==> src/rtl/hcsr04_pkg.sv <==
// Shared definitions for the multi-channel HC-SR04 ranger: FSM state encoding,
// 50 MHz default timing constants and a channel-index width helper.
package hcsr04_pkg;

  typedef enum logic [2:0] {
    IDLE      = 3'd0,
    TRIG      = 3'd1,
    WAIT_RISE = 3'd2,
    MEASURE   = 3'd3,
    CALC      = 3'd4,
    DONE      = 3'd5,
    HOLDOFF   = 3'd6
  } state_e;

  localparam int unsigned DEF_NUM_CH      = 32'd2;
  localparam int unsigned DEF_TRIG_CYC    = 32'd500;
  localparam int unsigned DEF_ECHO_TO     = 32'd1_250_000;
  localparam int unsigned DEF_ECHO_MAX    = 32'd1_250_000;
  localparam int unsigned DEF_PERIOD_CYC  = 32'd5_000_000;
  localparam int unsigned DEF_CNT_W       = 32'd23;
  localparam int unsigned DEF_SCALE_MUL   = 32'd1446;
  localparam int unsigned DEF_SCALE_SHIFT = 32'd22;
  localparam int unsigned DEF_DIST_W      = 32'd12;

  // A single sensor still needs a 1-bit channel tag.
  function automatic int unsigned ch_w(input int unsigned n);
    if (n > 32'd1) begin
      return $clog2(n);
    end else begin
      return 32'd1;
    end
  endfunction

endpackage

==> src/rtl/hcsr04_ranger_mc_if.sv <==
// Control, sensor and result signals of the ranger; master drives control and
// echo lines, slave is the ranger itself.
interface hcsr04_ranger_mc_if
  import hcsr04_pkg::*;
#(
  parameter int unsigned NUM_CH = DEF_NUM_CH,
  parameter int unsigned DIST_W = DEF_DIST_W,
  parameter int unsigned CH_W   = ch_w(NUM_CH)
);
  logic              enable;
  logic              single_shot;
  logic              start;
  logic [NUM_CH-1:0] echo_in;
  logic [NUM_CH-1:0] trigger_out;
  logic [DIST_W-1:0] dist_data;
  logic [CH_W-1:0]   dist_ch;
  logic              dist_valid;
  logic              dist_timeout;
  logic              busy;

  modport master (
    output enable, single_shot, start, echo_in,
    input  trigger_out, dist_data, dist_ch, dist_valid, dist_timeout, busy
  );

  modport slave (
    input  enable, single_shot, start, echo_in,
    output trigger_out, dist_data, dist_ch, dist_valid, dist_timeout, busy
  );
endinterface

==> src/rtl/hcsr04_echo_sync.sv <==
// Two-flop synchroniser for one asynchronous echo line, with an extra history
// flop so that single-cycle rise and fall pulses can be derived.
module hcsr04_echo_sync (
  input  logic clk,
  input  logic n_rst,
  input  logic echo_i,
  output logic rise_o,
  output logic fall_o
);
  logic meta_q;
  logic sync_q;
  logic prev_q;

  // synchroniser chain plus edge-history flop
  always_ff @(posedge clk or negedge n_rst) begin
    if (!n_rst) begin
      meta_q <= 1'b0;
      sync_q <= 1'b0;
      prev_q <= 1'b0;
    end else begin
      meta_q <= echo_i;
      sync_q <= meta_q;
      prev_q <= sync_q;
    end
  end

  assign rise_o = sync_q & ~prev_q;
  assign fall_o = ~sync_q & prev_q;
endmodule

==> src/rtl/hcsr04_ranger_mc.sv <==
// Round-robin HC-SR04 ranger: one sensor per PERIOD_CYC slot, trigger pulse,
// echo-width measurement and scaled, saturated distance with timeout flag.
module hcsr04_ranger_mc
  import hcsr04_pkg::*;
#(
  parameter int unsigned NUM_CH      = DEF_NUM_CH,
  parameter int unsigned TRIG_CYC    = DEF_TRIG_CYC,
  parameter int unsigned ECHO_TO     = DEF_ECHO_TO,
  parameter int unsigned ECHO_MAX    = DEF_ECHO_MAX,
  parameter int unsigned PERIOD_CYC  = DEF_PERIOD_CYC,
  parameter int unsigned CNT_W       = DEF_CNT_W,
  parameter int unsigned SCALE_MUL   = DEF_SCALE_MUL,
  parameter int unsigned SCALE_SHIFT = DEF_SCALE_SHIFT,
  parameter int unsigned DIST_W      = DEF_DIST_W
) (
  input  logic               clk,
  input  logic               n_rst,
  hcsr04_ranger_mc_if.slave  bus
);
  localparam int unsigned CH_W   = ch_w(NUM_CH);
  localparam int unsigned PROD_W = CNT_W + 32'd16;

  localparam logic [CNT_W-1:0] TRIG_LAST   = CNT_W'(TRIG_CYC - 32'd1);
  localparam logic [CNT_W-1:0] TO_LAST     = CNT_W'(ECHO_TO - 32'd1);
  localparam logic [CNT_W-1:0] WIDTH_MAX   = CNT_W'(ECHO_MAX);
  localparam logic [CNT_W-1:0] PERIOD_LAST = CNT_W'(PERIOD_CYC - 32'd1);
  localparam logic [CH_W-1:0]  CH_LAST     = CH_W'(NUM_CH - 32'd1);

  state_e             state_q, state_d;
  logic [CH_W-1:0]    ch_q, ch_d;
  logic [CNT_W-1:0]   slot_cnt_q, slot_cnt_d;
  logic [CNT_W-1:0]   wait_cnt_q, wait_cnt_d;
  logic [CNT_W-1:0]   width_q, width_d;
  logic [NUM_CH-1:0]  trigger_q, trig_s;
  logic [DIST_W-1:0]  dist_data_q;
  logic [CH_W-1:0]    dist_ch_q;
  logic               dist_valid_q;
  logic               dist_timeout_q;
  logic               busy_q;

  logic [NUM_CH-1:0]  rise_s, fall_s;
  logic               rise_ch_s, fall_ch_s;
  logic               timeout_s;
  logic               wrap_s;
  logic [PROD_W-1:0]  product_s, shifted_s;
  logic [DIST_W-1:0]  scaled_s;

  function automatic logic [DIST_W-1:0] saturate(input logic [PROD_W-1:0] v);
    if (|v[PROD_W-1:DIST_W]) begin
      return '1;
    end else begin
      return v[DIST_W-1:0];
    end
  endfunction

  for (genvar g = 0; g < NUM_CH; g++) begin : g_sync
    hcsr04_echo_sync u_sync (
      .clk    (clk),
      .n_rst  (n_rst),
      .echo_i (bus.echo_in[g]),
      .rise_o (rise_s[g]),
      .fall_o (fall_s[g])
    );
  end

  // Only the channel owning the current slot is observed.
  assign rise_ch_s = rise_s[ch_q];
  assign fall_ch_s = fall_s[ch_q];

  assign product_s = PROD_W'(width_q) * PROD_W'(SCALE_MUL);
  assign shifted_s = product_s >> SCALE_SHIFT;
  assign scaled_s  = saturate(shifted_s);

  // next-state, channel pointer and wait/width counters
  always_comb begin
    state_d    = state_q;
    ch_d       = ch_q;
    wait_cnt_d = wait_cnt_q;
    width_d    = width_q;
    timeout_s  = 1'b0;
    wrap_s     = (ch_q == CH_LAST);
    case (state_q)
      IDLE: begin
        if (bus.enable && (!bus.single_shot || bus.start)) begin
          state_d = TRIG;
        end else begin
          state_d = IDLE;
        end
      end
      TRIG: begin
        if (slot_cnt_q == TRIG_LAST) begin
          state_d    = WAIT_RISE;
          wait_cnt_d = '0;
        end else begin
          state_d = TRIG;
        end
      end
      WAIT_RISE: begin
        // The rise cycle is already the first high cycle of the echo.
        if (rise_ch_s) begin
          state_d = MEASURE;
          width_d = CNT_W'(1);
        end else if (wait_cnt_q == TO_LAST) begin
          state_d   = DONE;
          timeout_s = 1'b1;
        end else begin
          wait_cnt_d = wait_cnt_q + CNT_W'(1);
        end
      end
      MEASURE: begin
        if (fall_ch_s) begin
          state_d = CALC;
        end else if (width_q == WIDTH_MAX) begin
          state_d   = DONE;
          timeout_s = 1'b1;
        end else begin
          width_d = width_q + CNT_W'(1);
        end
      end
      CALC: begin
        state_d = DONE;
      end
      DONE: begin
        state_d = HOLDOFF;
      end
      HOLDOFF: begin
        if (slot_cnt_q == PERIOD_LAST) begin
          ch_d = wrap_s ? '0 : ch_q + CH_W'(1);
          if (!bus.enable || (bus.single_shot && wrap_s)) begin
            state_d = IDLE;
          end else begin
            state_d = TRIG;
          end
        end else begin
          state_d = HOLDOFF;
        end
      end
      default: begin
        state_d = IDLE;
      end
    endcase
  end

  // slot timer: zero on every trigger start so slots are exactly PERIOD_CYC long
  always_comb begin
    if ((state_d == TRIG) && (state_q != TRIG)) begin
      slot_cnt_d = '0;
    end else if (state_q != IDLE) begin
      slot_cnt_d = slot_cnt_q + CNT_W'(1);
    end else begin
      slot_cnt_d = slot_cnt_q;
    end
  end

  // trigger mask for the channel that will own the next cycle
  always_comb begin
    trig_s = '0;
    if (state_d == TRIG) begin
      trig_s[ch_d] = 1'b1;
    end else begin
      trig_s = '0;
    end
  end

  // state, counters and registered outputs
  always_ff @(posedge clk or negedge n_rst) begin
    if (!n_rst) begin
      state_q        <= IDLE;
      ch_q           <= '0;
      slot_cnt_q     <= '0;
      wait_cnt_q     <= '0;
      width_q        <= '0;
      trigger_q      <= '0;
      dist_data_q    <= '0;
      dist_ch_q      <= '0;
      dist_valid_q   <= 1'b0;
      dist_timeout_q <= 1'b0;
      busy_q         <= 1'b0;
    end else begin
      state_q      <= state_d;
      ch_q         <= ch_d;
      slot_cnt_q   <= slot_cnt_d;
      wait_cnt_q   <= wait_cnt_d;
      width_q      <= width_d;
      trigger_q    <= trig_s;
      busy_q       <= (state_d != IDLE);
      dist_valid_q <= (state_d == DONE);
      if (state_d == DONE) begin
        dist_ch_q      <= ch_q;
        dist_timeout_q <= timeout_s;
        dist_data_q    <= timeout_s ? '1 : scaled_s;
      end
    end
  end

  assign bus.trigger_out  = trigger_q;
  assign bus.dist_data    = dist_data_q;
  assign bus.dist_ch      = dist_ch_q;
  assign bus.dist_valid   = dist_valid_q;
  assign bus.dist_timeout = dist_timeout_q;
  assign bus.busy         = busy_q;
endmodule

==> src/flat_wrapper.sv <==
// flat-port wrapper written by rule: the top's interface ports become plain ports
module hcsr04_ranger_mc_flat import hcsr04_pkg::*;
#(
  parameter int unsigned NUM_CH      = DEF_NUM_CH,
  parameter int unsigned TRIG_CYC    = DEF_TRIG_CYC,
  parameter int unsigned ECHO_TO     = DEF_ECHO_TO,
  parameter int unsigned ECHO_MAX    = DEF_ECHO_MAX,
  parameter int unsigned PERIOD_CYC  = DEF_PERIOD_CYC,
  parameter int unsigned CNT_W       = DEF_CNT_W,
  parameter int unsigned SCALE_MUL   = DEF_SCALE_MUL,
  parameter int unsigned SCALE_SHIFT = DEF_SCALE_SHIFT,
  parameter int unsigned DIST_W      = DEF_DIST_W
)
  (clk, n_rst, bus_enable, bus_single_shot, bus_start, bus_echo_in, bus_trigger_out, bus_dist_data, bus_dist_ch, bus_dist_valid, bus_dist_timeout, bus_busy);
  hcsr04_ranger_mc_if #(.NUM_CH(NUM_CH), .DIST_W(DIST_W)) bus_i ();
  input  logic clk;
  input  logic n_rst;
  input wire logic [$bits(bus_i.enable)-1:0] bus_enable;
  input wire logic [$bits(bus_i.single_shot)-1:0] bus_single_shot;
  input wire logic [$bits(bus_i.start)-1:0] bus_start;
  input wire logic [$bits(bus_i.echo_in)-1:0] bus_echo_in;
  output wire logic [$bits(bus_i.trigger_out)-1:0] bus_trigger_out;
  output wire logic [$bits(bus_i.dist_data)-1:0] bus_dist_data;
  output wire logic [$bits(bus_i.dist_ch)-1:0] bus_dist_ch;
  output wire logic [$bits(bus_i.dist_valid)-1:0] bus_dist_valid;
  output wire logic [$bits(bus_i.dist_timeout)-1:0] bus_dist_timeout;
  output wire logic [$bits(bus_i.busy)-1:0] bus_busy;
  assign bus_i.enable = bus_enable;
  assign bus_i.single_shot = bus_single_shot;
  assign bus_i.start = bus_start;
  assign bus_i.echo_in = bus_echo_in;
  assign bus_trigger_out = bus_i.trigger_out;
  assign bus_dist_data = bus_i.dist_data;
  assign bus_dist_ch = bus_i.dist_ch;
  assign bus_dist_valid = bus_i.dist_valid;
  assign bus_dist_timeout = bus_i.dist_timeout;
  assign bus_busy = bus_i.busy;
  hcsr04_ranger_mc #(.NUM_CH(NUM_CH), .TRIG_CYC(TRIG_CYC), .ECHO_TO(ECHO_TO), .ECHO_MAX(ECHO_MAX), .PERIOD_CYC(PERIOD_CYC), .CNT_W(CNT_W), .SCALE_MUL(SCALE_MUL), .SCALE_SHIFT(SCALE_SHIFT), .DIST_W(DIST_W)) u_core (.clk(clk), .n_rst(n_rst), .bus(bus_i));
endmodule
==> config.mk <==
export PLATFORM = asap7
export DESIGN_NAME = hcsr04_ranger_mc_flat
export DESIGN_NICKNAME = d
export VERILOG_FILES = /design/src/rtl/hcsr04_pkg.sv /design/src/rtl/hcsr04_ranger_mc_if.sv /design/src/rtl/hcsr04_echo_sync.sv /design/src/rtl/hcsr04_ranger_mc.sv /design/src/flat_wrapper.sv
export SDC_FILE = /design/constraint.sdc
export NUM_CORES = 1
export LEC_CHECK = 0
export BUFFER_PORTS_ARGS = -buffer_cell BUFx2_ASAP7_75t_R
export CORE_UTILIZATION = 60
export CORNER = TC
export DETAILED_ROUTE_END_ITERATION = 10
export GPL_TIMING_DRIVEN = 0
export PLACE_DENSITY = 0.79
export SLEW_MARGIN = 20
export SYNTH_ARGS = -nofsm -noshare
export SYNTH_HDL_FRONTEND = slang
export SYNTH_SLANG_ARGS = --single-unit
==> constraint.sdc <==
# times in ps, capacitances in fF
create_clock -name clk -period 1370 [get_ports clk]
set_input_delay 68.5 -clock clk [delete_from_list [all_inputs] [get_ports clk]]
set_output_delay 68.5 -clock clk [all_outputs]
set_load 0.5 [all_outputs]
==> summary.txt <==
Global route
  – First-pass GRT wire length: between 3 and 4 mm
  – Vias in the first global route: ~8.3k
  – Grt ovf: 0
  – Largest net degree at the start of global routing: 49
  – GR Util All Layers: between 10% and 20%

Setup path
  – Crit path DAT: about 850 ps
  – Setup CP Type: reg -> reg
  – Startpoint types: flop
  – Worst path required time: ~1400 ps
  – Crit-path most repeated cell: FAx1
  – R2R Path End: u_core.bus.dist_data[8]
  – Critical Path, Cell by Cell: BUFx2, BUFx2, OR2x2, INVx1, FAx1, FAx1, FAx1, INVx1, FAx1, OA21x2, OR4x1, AO21x1, OA211x2, AND5x1, NOR3x1, AO21x1, OR5x1, AND4x1
  – CP max stage delay: 101 ps
  – Reg-to-reg startpoint: u_core.width_q[5]
  – Endpoint type of the worst setup path: flop
  – Critical path's slowest cell: FAx1
  – R2R setup slack: 574 ps
  – Worst Reg2Reg Path Length in Cells: 18
  – Worst Path Max Fanout: 10

Die
  – Die W: roughly 17 um
  – IO Pins: 25
  – Die area: 285 sq um
  – Initial core utilization: approximately three fifths
  – Standard-cell rows: 54
  – CORE AREA: between 200 and 250 sq um
  – Die height: approximately 17 um

Timing
  – Slew Limit Fails: 0
  – Fmax: between 1000 and 1500 MHz
  – Final setup fails: 0
  – Max Clock Skew: approximately 7.6 ps
  – Tmin final: 796 ps
  – Final worst-path cycle share: 58.1%
  – RSZ-0062 raised after global routing: no
  – Final Hold Vio Count: 0
  – Rel. slew slack: around three fifths
  – Slew @ Worst Pin: 125 ps
  – Setup TNS: 0 ps
  – Final setup margin: between 500 and 600 ps

Synthesis
  – Synth Instances: 994
  – Ranking of synthesized cells by area: DFFASRHQNx1 (28%), XNOR2x2 (12%), FAx1 (9.2%)
  – Yosys warning total: 1
  – Share of the synthesized area in the top cell type: 27.6%
  – Post-Syn Area: roughly 130 sq um
  – Distinct cells, synth: 39
  – Synth Register Bits: 97
  – Leading area contributor after synthesis: DFFASRHQNx1
  – Synth Flop Type: DFFASRHQNx1
  – Syn_area_per_cell: 0.134 sq um
  – Async set-reset flop share out of synthesis: 100%
  – Seq/Total Area, Yosys: between 20 and 30%

CTS
  – H-tree lvl count: 3
  – CTS Sinks: 97
  – CTS tree: built
  – Root buffer cell: BUFx4
  – Clock Latency Late Sink: about 71 ps
  – Clk slew on worst S/H paths: 37 ps
  – CTS buffer count: 9
  – Max Root-Sink Buffers: 2

Routing
  – Residual DRC: 0
  – Initial DRT Pass Iterations: 4
  – Wire per inst: 1.85 um
  – Vias per cell: 7.12
  – Via count: about 8.8k
  – DRT antenna net count: 0
  – Initial DRC Count: between 300 and 400
  – Drt total wl: roughly 2.3 mm

Place
  – Hpwl dp: between 1.5 and 2 mm
  – IO Port Bufs: 24
  – RD Place Congestion: between 0.5 and 0.6
  – DP Area: roughly 140 sq um
  – Worst slack, placed: about 570 ps

Power
  – Leakage Power: ~140 nW
  – Pwr Total: approximately 0.00011 W
  – VDD IR-drop max: slightly below 0.0008 V
  – PD cells: between 700 and 800 nW/um^2

Finish
  – Final nets: about 1.2k
  – Final-layout fill cell count: approximately 1.1k
  – Design Area, Final: 146 sq um
  – Final core occ: between 60 and 70%
  – Layout cell share with drive strength beyond 1: 36.0%
  – Area Overhead vs Synth: 9.60%
  – Inserted Diodes: 0

Status
  – Outcome: finished clean

Hold path
  – Hold/Removal Path Class: in -> async

Run
  – Max Cap Viol: 0
[per-stage QoR]
| step | std cells | hold WS [ps] |
|---|---|---|
| after detailed placement | 1224 | 47.4 |
| after global placement | 1222 | 47.0 |
| after global routing | 1243 | 4.64 |
| final | 1243 | 5.86 |
| after floorplan | 1090 | 46.6 |
| after CTS | 1243 | 7.29 |
[final cells by class]
type                    count  area (sq um)  area share, %
plain buffers              48          3.65           2.50
clock buffers              10          1.09          0.749
clock inverters             6          1.47           1.01
inverters                 131          5.73           3.93
multi-input cells         717          86.9           59.6
flip-flops and latches     97          36.8           25.2
well taps                 108          3.15           2.16
tie cells                  97          4.24           2.91
repair buffers             29          2.87           1.97
[sequential cells by signal, indices dropped and copies added, names as in the netlist]
register / count
u_core.bus.busy: 1
u_core.bus.dist_ch: 1
u_core.bus.dist_data: 12
u_core.bus.dist_timeout: 1
u_core.bus.dist_valid: 1
u_core.bus.trigger_out: 2
u_core.ch_q: 1
u_core.g_sync.u_sync.meta_q: 2
u_core.g_sync.u_sync.prev_q: 2
u_core.g_sync.u_sync.sync_q: 2
u_core.slot_cnt_q: 23
u_core.state_q: 3
u_core.wait_cnt_q: 23
u_core.width_q: 23
[critical path, delay by kind of cell, from the launching register on]
kind	cells	cell delay, ps
buffers and inverters	4	108
DFF	1	59
and+or+nand+nor	6	174
adders and majority gates	4	297
AOI/OAI and AO/OA	4	143
[how the worst max path moves through the flow]
stage | to | slack [ps] | cells after the start | from
3_5_place_dp | u_core.bus.dist_data[8] | 572 | 18 | u_core.width_q[5]
2_1_floorplan | u_core.bus.dist_data[6] | 621 | 17 | u_core.width_q[4]
3_3_place_gp | u_core.bus.dist_data[8] | 573 | 18 | u_core.width_q[5]
5_1_grt | u_core.bus.dist_data[8] | 536 | 18 | u_core.width_q[5]
6_report | u_core.bus.dist_data[8] | 574 | 18 | u_core.width_q[5]
4_1_cts | u_core.bus.dist_data[8] | 570 | 18 | u_core.width_q[5]
[Yosys cell counts (26+ instances only)]
| cell type | count |
|---|---|
| OAI21x1 | 26 |
| OR2x2 | 60 |
| DFFASRHQNx1 | 97 |
| OR3x1 | 54 |
| XOR2x2 | 31 |
| AND2x2 | 46 |
| BUFx2 | 42 |
| MAJx2 | 34 |
| AND3x1 | 58 |
| NAND2x1 | 45 |
| NOR2x1 | 34 |
| XNOR2x2 | 100 |
| OR4x1 | 28 |
| INVx1 | 131 |
| FAx1 | 60 |
[cells by family after synthesis]
logic type               after synthesis  share of synthesized area (%)
buffers and inverters                179                           7.04
XOR/XNOR                             132                           15.9
adder cells (fa/ha/maj)               94                           12.6
flip-flops                            97                           27.6
AO/OA/AOI/OAI                        121                           11.0
other                                  1                         0.0329
AND/OR/NAND/NOR                      370                           25.8
[timing repair]
item,in CTS,in global routing
hold buffers,3,0
hold endpoints to repair,12,0
gates resized for setup,0,0
setup buffers,0,0
[layout by cell type, fill, tap and decap left out, types with 45 or more instances in the layout]
master         n
XNOR2x2      100
INVx1        131
AND3x1        58
FAx1          60
OR3x1         54
BUFx2         68
TIEHIx1       97
AND2x2        46
OR2x2         60
NAND2x1       45
DFFASRHQNx1   97
[power by group]
part           internal (W)  leakage [nW]  switching, W   total [W]
registers         0.0000504          14.9   0.000000141   0.0000506
logic            0.00000126           121    0.00000395  0.00000533
clock network     0.0000176          2.16     0.0000329   0.0000505
total             0.0000692           138     0.0000370    0.000106
[layer usage]
metal	global-route usage, %	vias to the layer above	wire [um]
M1	-	3339	-
M2	22.8	4958	784
M3	23.0	512	1270
M4	1.64	38	207
M5	1.49	0	33
M6	0	0	0
M7	0	-	0
No activity file was read; power rests on OpenSTA's default activity.
